`src/rtl/casr_pkg.sv`:
```
// Shared definitions for the 11-bit hybrid rule 90/150 CASR: width, zero-state fix,
// checker states and the next-state function also used by the generator model.
package casr_pkg;

  localparam int CASR_W = 11;
  localparam logic [CASR_W-1:0] CASR_ZERO_FIX = 11'h001;

  typedef enum logic [1:0] {
    IDLE   = 2'd0,
    HUNT   = 2'd1,
    LOCKED = 2'd2
  } casr_state_e;

  // Rule 90 everywhere with null boundaries; the top cell adds itself (rule 150).
  function automatic logic [CASR_W-1:0] casr_next(input logic [CASR_W-1:0] s);
    logic [CASR_W-1:0] n;
    n = '0;
    if (s == '0) begin
      n = CASR_ZERO_FIX;
    end else begin
      n[0] = s[1];
      for (int k = 1; k < CASR_W - 1; k++) begin
        n[k] = s[k+1] ^ s[k-1];
      end
      n[CASR_W-1] = s[CASR_W-2] ^ s[CASR_W-1];
    end
    return n;
  endfunction

endpackage

```
`src/rtl/casr_core.sv`:
```
// Local CASR copy for the checker: load a seed, advance one step, or hold.
module casr_core
  import casr_pkg::*;
(
  input  logic              clk,
  input  logic              rst_n,
  input  logic [CASR_W-1:0] seed,
  input  logic              load,
  input  logic              advance,
  output logic [CASR_W-1:0] state
);

  always_ff @(posedge clk or negedge rst_n) begin
    if (!rst_n) begin
      state <= '0;
    end else if (load) begin
      state <= seed;
    end else if (advance) begin
      state <= casr_next(state);
    end
  end

endmodule

```
`config.mk`:
```
export PLATFORM = asap7
export DESIGN_NAME = casr_core
export DESIGN_NICKNAME = d
export VERILOG_FILES = /design/src/rtl/casr_pkg.sv /design/src/rtl/casr_core.sv
export SDC_FILE = /design/constraint.sdc
export NUM_CORES = 1
export LEC_CHECK = 0
export ABC_AREA = 1
export BUFFER_PORTS_ARGS = -buffer_cell BUFx2_ASAP7_75t_R
export CAP_MARGIN = 20
export CORE_MARGIN = 0.5
export CORE_UTILIZATION = 45
export CORNER = WC
export CTS_CLUSTER_DIAMETER = 30
export CTS_CLUSTER_SIZE = 24
export DETAILED_ROUTE_END_ITERATION = 8
export HOLD_SLACK_MARGIN = 8.0
export PLACE_DENSITY = 0.81
export SYNTH_ARGS = -nofsm -noshare
export SYNTH_HDL_FRONTEND = slang
export SYNTH_SLANG_ARGS = --single-unit
```
`constraint.sdc`:
```
# times in ps, capacitances in fF
create_clock -name clk -period 240 [get_ports clk]
set_input_delay 0 -clock clk [delete_from_list [all_inputs] [get_ports clk]]
set_output_delay 0 -clock clk [all_outputs]
set_load 3 [all_outputs]
```
# == Word level (Yosys, flattened, before mapping) ==
# Index checks and enable logic that the tools add are counted.
# word_totals
reg_bits,11
in_bits,15
elab_cells,16
# classes
mux,3
bitwise_logic,10
n_reduce_logical,2
# ops
cell,n
two-way mux 11 bit,3
zero test 11 bit,1
bitwise XOR 1 bit,10
nonzero test 2 bit,1

# == Depth between registers and ports, before layout ==
# Gate-level depths: netlist of run 1.
# logic_depth
word_depth,4
ltp_mapped,4

# == Least setup slack after synthesis of run 1 ==
# No wires, ideal clock.
# synth_timing
kind,flip-flop to flip-flop
start,register state[10]
end,register state[10]
setup_time_ps,33.9
arrival_time_ps,221.5
path_slack_ps,-15.3
path_stages_with_launch,4
path_buffers,0
period_less_slack_ps,255.3
cell_sequence,DFFASRHQNx1 -> INVx1 -> AO22x1 -> AO21x2
# synth_between
elab_chain_len,4
elab_cells_between_ends,5
cone_classes,3 x mux; 1 x bitwise; 1 x reduce/logical
# synth_lines
element,line,source
start: declaration,casr_core.sv:10,output logic [CASR_W-1:0] state
start signal: assignment,casr_core.sv:19,state <= casr_next(state);
zero test 11 bit or bitwise XOR 1 bit (tied branches),"casr_pkg.sv:18, casr_pkg.sv:25",
two-way mux 11 bit *,casr_pkg.sv:18,if (s == '0) begin
two-way mux 11 bit *,casr_core.sv:18,end else if (advance) begin
two-way mux 11 bit *,casr_core.sv:16,end else if (load) begin
# Every way passes the cells marked *; elsewhere a longest branch is shown, timed or not. The select of a mux whose other input is x is not followed.
# A chain may end at the register's enable or synchronous reset.

# == Worst setup path in the final report of run 1 ==
# layout_timing
start,register state[10]
end,register state[9]
# layout_between
elab_chain_len,4
elab_cells_between_ends,5
cone_classes,3 x mux; 1 x bitwise; 1 x reduce/logical
# layout_lines
element,line
zero test 11 bit or bitwise XOR 1 bit (tied branches),"casr_pkg.sv:18, casr_pkg.sv:23"
two-way mux 11 bit *,casr_pkg.sv:18
two-way mux 11 bit *,casr_core.sv:18
two-way mux 11 bit *,casr_core.sv:16
# Marked as above.

==> impl_metrics.ini, run 1 <==
[yosys]
synthAdderAreaFrac_pct = 0
ys_types = 17
ys_ff_latch = 11
ys_warn_count = 1
ys_top_cells_by_area = DFFASRHQNx1 (40%), XOR2x2 (14%), AO22x1 (13%)
synth_compound_gate_area_share_pct = 26.4
synth-seq-area-share_pct = 40.3
synth_xor_area_share_pct = 14.0
synth.top_cell.area_share_pct = 40.3
synth_top_area_cell = DFFASRHQNx1
synth_comb_area_leader = compound AO/OA/AOI/OAI gates
syn-cell-area_um2 = 10.3
syn_inst = 70
yosys.area_share.simple_pct = 11.0
synth_area_per_cell_um2 = 0.148

[cts]
cts_htree_levels = 1
clock_path_buffers = 2
numCtsBuffers = 3
cts.sinks = 11
cts_root_buf = BUFx2
clk_pin_slew_ps = 32
cts_tree = done
clk-insertion-delay-late_ps = 58

[setup_path]
cp.required_ps = 274
critPathCaptureType = register
crit_path_start_kind = register
r2r_cells = 2
worstSetupPathType = reg -> reg
arrival_ps = 279
cp_max_fo = 4

[drt]
first_pass_iters = 2
antenna_left = 0
first_iter_violations = 6
drc = 0
vias_per_cell = 5.40
vias = 859
drt-wirelength-per-cell_um = 1.36
routed_wl_um = 216

[die]
initial_core_util_pct = 47.4
rows = 17
die_h_um = 5.79
die_area_um2 = 33.5
die_x_um = 5.79
io_pins = 26
core_area_um2 = 21.8

[timing]
post-route-min-period_ps = 245
rsz0062_at_grt = true
max_freq_ghz = 4.08
finClkSkew_ps = 3.57
slew_viol_final = 0
layout_setup_ws_ps = -5.07
maxSlewHeadroom_pct = 72.8
tightest_slew_ps = 87.0
hold_viol = 0
post-route-period-util_pct = 102
setup_violations = 10

[cells_and_area]
syn2layout_area_growth_pct = 52.2
instances_no_fill = 159
largest_reg_flops = 11
layout-drive-gt1-share_pct = 61.6
final_area_um2 = 15.7
fin_nets = 141
num_antenna_cells = 0
largest-register = state
reg.largest.list = state (11)
fin_util_pct = 72.1

[pwr]
p_per_area_nw_per_um2 = 9140
p_leak_uw = 0.150
peakVddDrop_uv = 3590

[placement]
dp_cells = 138
place_hpwl_um = 146
io_buffers = 25
place_ws_ps = -1.99
placed_area_um2 = 13.6
gp_congestion = 0.494

[global_route]
grt_pass1_vias = 887
grt_max_degree = 13
grt_util_all_layers_pct = 8.45
grt_pass1_wl_um = 367
grt-ovfl-total = 0

[flow_run]
drv_cap = 0

[outcome]
violations = setup timing
status = finished with violations

[hold_path]
worstHoldPathType = in -> async
==> report_power, final <==
part	switching [µW]	leakage, µW	internal [µW]
Sequential	9.55	0.0263	42.1
Clock	14.1	0.00377	13.1
Combinational	25.7	0.120	39.1
==> metal layers <==
layer	vias to the layer above	track usage, %	routed length (µm)
M5	0	3.10	9
M3	62	17.8	109
M4	16	2.38	16
M7	-	0	0
M1	328	-	-
M2	453	18.2	80
M6	0	0	0
==> final timing paths <==
path | from | to | slack (ps)
worst max-delay path | state[10] | state[9] | -5
worst min-delay path | rst_n | state[1] | 9
worst max register to register | state[10] | state[9] | -5
worst min register to register | state[1] | state[0] | 131
max in group asynchronous | rst_n | state[8] | 205
min in group clk | load | state[0] | 14
==> layout make-up <==
class,instances,area [µm²]
multi-input cells,43,5.31
tie cells,11,0.481
flip-flops and latches,11,4.17
repair buffers,43,3.78
fillers,110,6.08
clock buffers,4,0.292
well taps,34,0.991
inverters,13,0.714
==> cells in the mapped netlist, drive strengths merged <==
cell,number
TIEHI,1
OAI21,1
NOR3,2
BUF,2
AO21,11
NAND2,6
AND2,1
DFFASRHQN,11
NOR2,1
XOR2,9
AOI21,1
INV,13
AO22,10
OA21,1
==> through the flow <==
step	hold WS (ps)	setup TNS, ps	power, µW
finish	9.22	-29.7	144
detailed placement	10.8	-7.30	105
global route	10.8	-126	148
global placement	10.7	-5.85	104
CTS	8.50	-23.1	140
floorplan	-28.2	-0.545	91.5
==> worst max-delay path, cell delays in order, from the launching register on <==
cell	delay, ps
DFFASRHQNx1	125
XOR2x2	65
AO21x2	30
==> cell families (layout without fill, tap and decap cells) <==
family / after synthesis / in the layout
xor+xnor: 9 / 9
simple gates: 10 / 10
compound gates: 24 / 24
buf+inv: 15 / 60
flops: 11 / 11
other cells: 1 / 11
==> cell usage in the layout, fill, tap and decap left out, drive strengths merged <==
cell type	instances
DFFASRHQN	11
AOI21	1
AO22	10
OAI21	1
OA21	1
NOR3	2
INV	13
AO21	11
XOR2	9
BUF	47
AND2	1
TIEHI	11
NOR2	1
NAND2	6
==> what timing repair did <==
item / in CTS / in global routing
gates resized for setup: 13 / 6
setup buffers: 1 / 1
setup endpoints to repair: 16 / 22
hold buffers: 15 / 0
pin swaps: 10 / 3
endpoints found under the hold margin: 22 / 0
(Power assumes the default switching activity.)
==> run 2, diff against run 1 <==
Settings changed: ABC_AREA 1 to not set, CORE_MARGIN 0.5 to not set, CORE_UTILIZATION 45 to 50, PLACE_DENSITY 0.81 to 0.85.
Clock period 240 ps to 270 ps, I/O delays scaled along.
==> run 2 against run 1 <==
  * The run now ends clean
  * Core utilization grew 8.6 points
  * Combinational power fell by 18%
  * Clock skew grew 1.2 ps
  * Wire length rose by 19%
  * Sequential power down 15%
==> impl_metrics.ini, run 2 <==
[setup_path]
cp-startpoint = state[9]
crit_path_start_kind = register
cp.required_ps = 306
critPathCaptureType = register
worst_r2r_startpoint = state[9]
cp_max_fo = 4
worstSetupPathType = reg -> reg
arrival_ps = 306

[yosys]
synth_comb_area_leader = compound AO/OA/AOI/OAI gates
synth_area_per_cell_um2 = 0.138
yosys.area_share.simple_pct = 6.14
synth_common_cells = OA21x2 (18), DFFASRHQNx1 (11), AO21x2 (10)
synth_ff_type = DFFASRHQNx1
syn-cell-area_um2 = 10.5
synth-seq-area-share_pct = 39.9
async_flop_share_pct = 100
ys_top_cells_by_area = DFFASRHQNx1 (40%), OA21x2 (18%), XOR2x2 (14%)
synth.top_cell.area_share_pct = 39.9
ys_types = 16
synth_compound_gate_area_share_pct = 31.0
synth_xor_area_share_pct = 13.8
syn_inst = 76
ys_ff_latch = 11
post-synth-top-count-cell = OA21x2
synth_top_area_cell = DFFASRHQNx1
synthAdderAreaFrac_pct = 0
ys_warn_count = 1

[cts]
cts_htree_levels = 1
clk-insertion-delay-late_ps = 61
cts_tree = done
cts.sinks = 11
cts_root_buf = BUFx2
numCtsBuffers = 3
clock_path_buffers = 2
clk_pin_slew_ps = 36

[die]
die_h_um = 6.57
io_pins = 26
die_x_um = 6.57
initial_core_util_pct = 53.3
rows = 16
die_area_um2 = 43.2
core_area_um2 = 19.6

[cells_and_area]
fin_nets = 156
final_common_cell = BUFx2
largest_reg_flops = 11
final_area_um2 = 15.8
layout_common_cells = BUFx2 (57), OA21x2 (18), INVx2 (13)
fin_util_pct = 80.7
syn2layout_area_growth_pct = 51.3
n_fill_cell = 91
reg.largest.list = state (11)
layout-drive-gt1-share_pct = 77.1
num_antenna_cells = 0
largest-register = state

[placement]
gp_congestion = 0.477
placed_area_um2 = 13.6
place_hpwl_um = 164
io_buffers = 25

[timing]
tightest_slew_ps = 79.6
rsz0062_at_grt = true
post-route-period-util_pct = 99.9
setup_violations = 0
max_freq_ghz = 3.71
slew_viol_final = 0
hold_viol = 0
hold_ws_ps = 13.7
post-route-min-period_ps = 270
maxSlewHeadroom_pct = 75.1
finClkSkew_ps = 4.78
finalSetupTns_ps = 0

[global_route]
grt_max_degree = 13
grt-ovfl-total = 0
grt_util_all_layers_pct = 7.73
grt_pass1_wl_um = 412
grt_pass1_vias = 967

[drt]
vias_per_cell = 5.73
routed_wl_um = 257
wirelength_m2_um = 89
first_iter_violations = 17
antenna_left = 0
drc = 0
first_pass_iters = 4
vias = 986
drt-wirelength-per-cell_um = 1.49
m4_length_um = 31
wl_m3_um = 124

[flow_run]
drv_cap = 0

[outcome]
status = finished clean

[pwr]
p_per_area_nw_per_um2 = 7720
p_leak_uw = 0.154
p_total_uw = 122
peakVddDrop_uv = 3060

[hold_path]
min-delay-start = advance
worstHoldPathType = in -> reg
[run 2: report_power, final]
group	internal [µW]	switching [µW]
sequential	36.5	7.22
combinational	31.8	21.1
clock	11.7	13.7
total	80.0	42.0
[run 2: final cells by class]
cell class                 instances  area, µm²  share of cell area (%)
clock buffer                       4      0.292                    1.84
inverter                          13      0.758                    4.79
multi-input combinational         48       5.32                    33.6
sequential                        11       4.17                    26.4
tap                               32      0.933                    5.90
tie                               11      0.481                    3.04
timing repair buffer              53       3.86                    24.4
[run 2: final timing paths]
| path | cells past startpoint | slack [ps] | endpoint |
|---|---|---|---|
| worst max-delay path | 4 | 0.2 | state[10] |
| worst min-delay path | 3 | 14 | state[0] |
| worst max register to register | 4 | 0.2 | state[10] |
| worst min register to register | 2 | 152 | state[0] |
| max in group asynchronous | 5 | 212 | state[8] |
| min in group asynchronous | 5 | 29 | state[4] |
[run 2: cell families (layout without fill, tap and decap cells)]
| family | Yosys count | in the layout |
|---|---|---|
| compound gates | 32 | 32 |
| buf+inv | 16 | 70 |
| flops | 11 | 11 |
| xor+xnor | 9 | 9 |
| simple gates | 7 | 7 |
| other cells | 1 | 11 |
[run 2: stage by stage]
step | setup WS (ps) | cells
finish | 0.249 | 172
global route | -5.65 | 172
CTS | 1.89 | 171
detailed placement | 7.13 | 142
global placement | 7.17 | 142
floorplan | 5.41 | 86
[run 2: routing by layer]
layer  vias up  global-route usage [%]  share of wire (%)
M3          74                    14.9                 48
M2         524                    16.7                 35
M5           0                    3.04                4.3
M7           -                       0                  0
M1         368                       -                  -
M4          20                    3.27                 12
M6           0                       0                  0
[run 2: repair_timing]
action | CTS | global route
hold buffers | 25 | 0
setup buffers | 0 | 1
endpoints found under the hold margin | 22 | 0
endpoints found under the setup margin | 0 | 5
gates resized for setup | 0 | 0
[run 2: critical path: stages, from the launching register on]
cell and delay, ps:
DFFASRHQNx1 121, INVx2 28, AO21x1 34, AND3x1 37, AO21x2 25
==> run 3, diff against run 2 <==
Settings changed: CORE_UTILIZATION 50 to 53, CTS_BUF_LIST set to BUFx4_ASAP7_75t_R BUFx8_ASAP7_75t_R, PLACE_DENSITY 0.85 to 0.89.
==> run 3 against run 2 <==
  * Clock-buffer cell count is the same
  * Total power grew 5.7%
  * Cell area grew 0.28%
  * First-iteration DRC count grew 18%
  * Cell count shrank 0.58%
  * Setup slack gained 0.39 ps
  * Wire length shrank 7.8%
  * Clock power grew 32%
  * Core utilization grew 3.2 points
  * Sequential power is essentially flat
  * Critical path type unchanged
  * Highest routed layer unchanged
==> impl_metrics.ini, run 3 (synthesis gave the netlist of run 2 again) <==
[cells_and_area]
syn2layout_area_growth_pct = 51.7
largest_reg_flops = 11
final_area_um2 = 15.9
num_antenna_cells = 0
final_common_cell = BUFx2
reg.largest.list = state (11)
layout-drive-gt1-share_pct = 77.0
instances_no_fill = 171
fin_nets = 155
layout_common_cells = BUFx2 (52), OA21x2 (18), INVx2 (13)
largest-register = state

[cts]
numCtsBuffers = 3
cts.sinks = 11
cts_tree = done
postCtsSetupBuffers = 0
cts_resized = 0
clk_pin_slew_ps = 24
clock_path_buffers = 2
cts_root_buf = BUFx4
clk-insertion-delay-late_ps = 68
cts_htree_levels = 1

[timing]
finClkSkew_ps = 2.31
hold_viol = 0
post-route-period-util_pct = 99.8
slew_viol_final = 0
rsz0062_at_grt = true
setup_violations = 0
tightest_slew_ps = 81.3
max_freq_ghz = 3.71
maxSlewHeadroom_pct = 74.6
layout_setup_ws_ps = 0.637
finalSetupTns_ps = 0
post-route-min-period_ps = 269

[pwr]
peakVddDrop_uv = 3630
p_per_area_nw_per_um2 = 8140
p_leak_uw = 0.156

[placement]
place_ws_ps = 0.263
io_buffers = 25
gp_congestion = 0.477
placed_area_um2 = 13.6
place_hpwl_um = 166
dp_cells = 142

[die]
initial_core_util_pct = 55.3
die_x_um = 6.44
die_h_um = 6.44
core_area_um2 = 18.9
die_area_um2 = 41.5
io_pins = 26
rows = 16

[drt]
vias_per_cell = 5.34
wirelength_m2_um = 79
drt-wirelength-per-cell_um = 1.39
antenna_left = 0
vias = 913
m4_length_um = 21
first_iter_violations = 20
wl_m3_um = 120
first_pass_iters = 3
drc = 0
routed_wl_um = 237

[setup_path]
arrival_ps = 309
timing.critical_path.cells = XOR2x2, OA21x2, AO21x1
r2r_cells = 3
worst_r2r_startpoint = state[7]
cpPeakStageDelay_ps = 119
reg2reg_slack_ps = 0.6
cp.required_ps = 310
cpMaxStageDelayCell = DFFASRHQNx1
timing.rr.end = state[6]
cp_max_fo = 4
critPathCaptureType = register
crit_path_start_kind = register
worstSetupPathType = reg -> reg

[global_route]
grt_pass1_wl_um = 407
grt_max_degree = 13
grt-ovfl-total = 0
grt_util_all_layers_pct = 7.78
grt_pass1_vias = 980

[outcome]
status = finished clean

[hold_path]
hold_path_end = state[0]
min-delay-start = advance
holdPathStages = 3
worstHoldPathType = in -> reg

[flow_run]
drv_cap = 0
==> run 3: worst max-delay path by stage <==
stage	start	to	slack [ps]	depth (start not counted)
6_report	state[7]	state[6]	0.6	3
5_1_grt	state[7]	state[6]	-4	3
4_1_cts	state[7]	state[6]	1	3
3_5_place_dp	state[7]	state[6]	0.3	3
3_3_place_gp	state[7]	state[6]	6	3
2_1_floorplan	state[4]	state[4]	5	4
==> run 3: per-layer routing <==
layer / track usage, % / vias up / part of all wire [%]
M1: - / 366 / -
M6: 0 / 0 / 0
M5: 4.14 / 0 / 6.3
M2: 16.1 / 469 / 33
M3: 15.7 / 60 / 51
M7: 0 / - / 0
M4: 2.32 / 18 / 8.9
==> run 3: repair_timing <==
| item | CTS | global route |
|---|---|---|
| setup endpoints to repair | 0 | 3 |
| hold endpoints to repair | 22 | 0 |
| hold buffers | 25 | 0 |
==> run 3: metrics by stage <==
step | total power [µW] | util [%] | hold slack [ps]
after global placement | 90.6 | 72.1 | 10.4
after global routing | 134 | 84.0 | 12.1
after floorplan | 79.8 | - | -28.2
after CTS | 129 | 84.0 | 9.31
final | 129 | 84.0 | 10.4
after detailed placement | 91.4 | 72.1 | 11.3
==> run 3: critical path: cells and delay by family, from the launching register on <==
kind	cells	cell delay (ps)
AOI/OAI and AO/OA	2	58
xor gates and xnor gates	1	64
DFF	1	119
==> run 3: final cells by class <==
cell class,count,area [µm²]
multi-input combinational,48,5.32
sequential,11,4.17
timing repair buffer,52,3.79
fill,90,3.03
tap,32,0.933
inverter,13,0.758
tie,11,0.481
clock buffer,4,0.408
==> run 3: power breakdown <==
part / internal [µW] / switching, µW
clock network: 20.7 / 12.7
logic: 31.5 / 20.2
registers: 36.7 / 7.22
total: 88.8 / 40.2
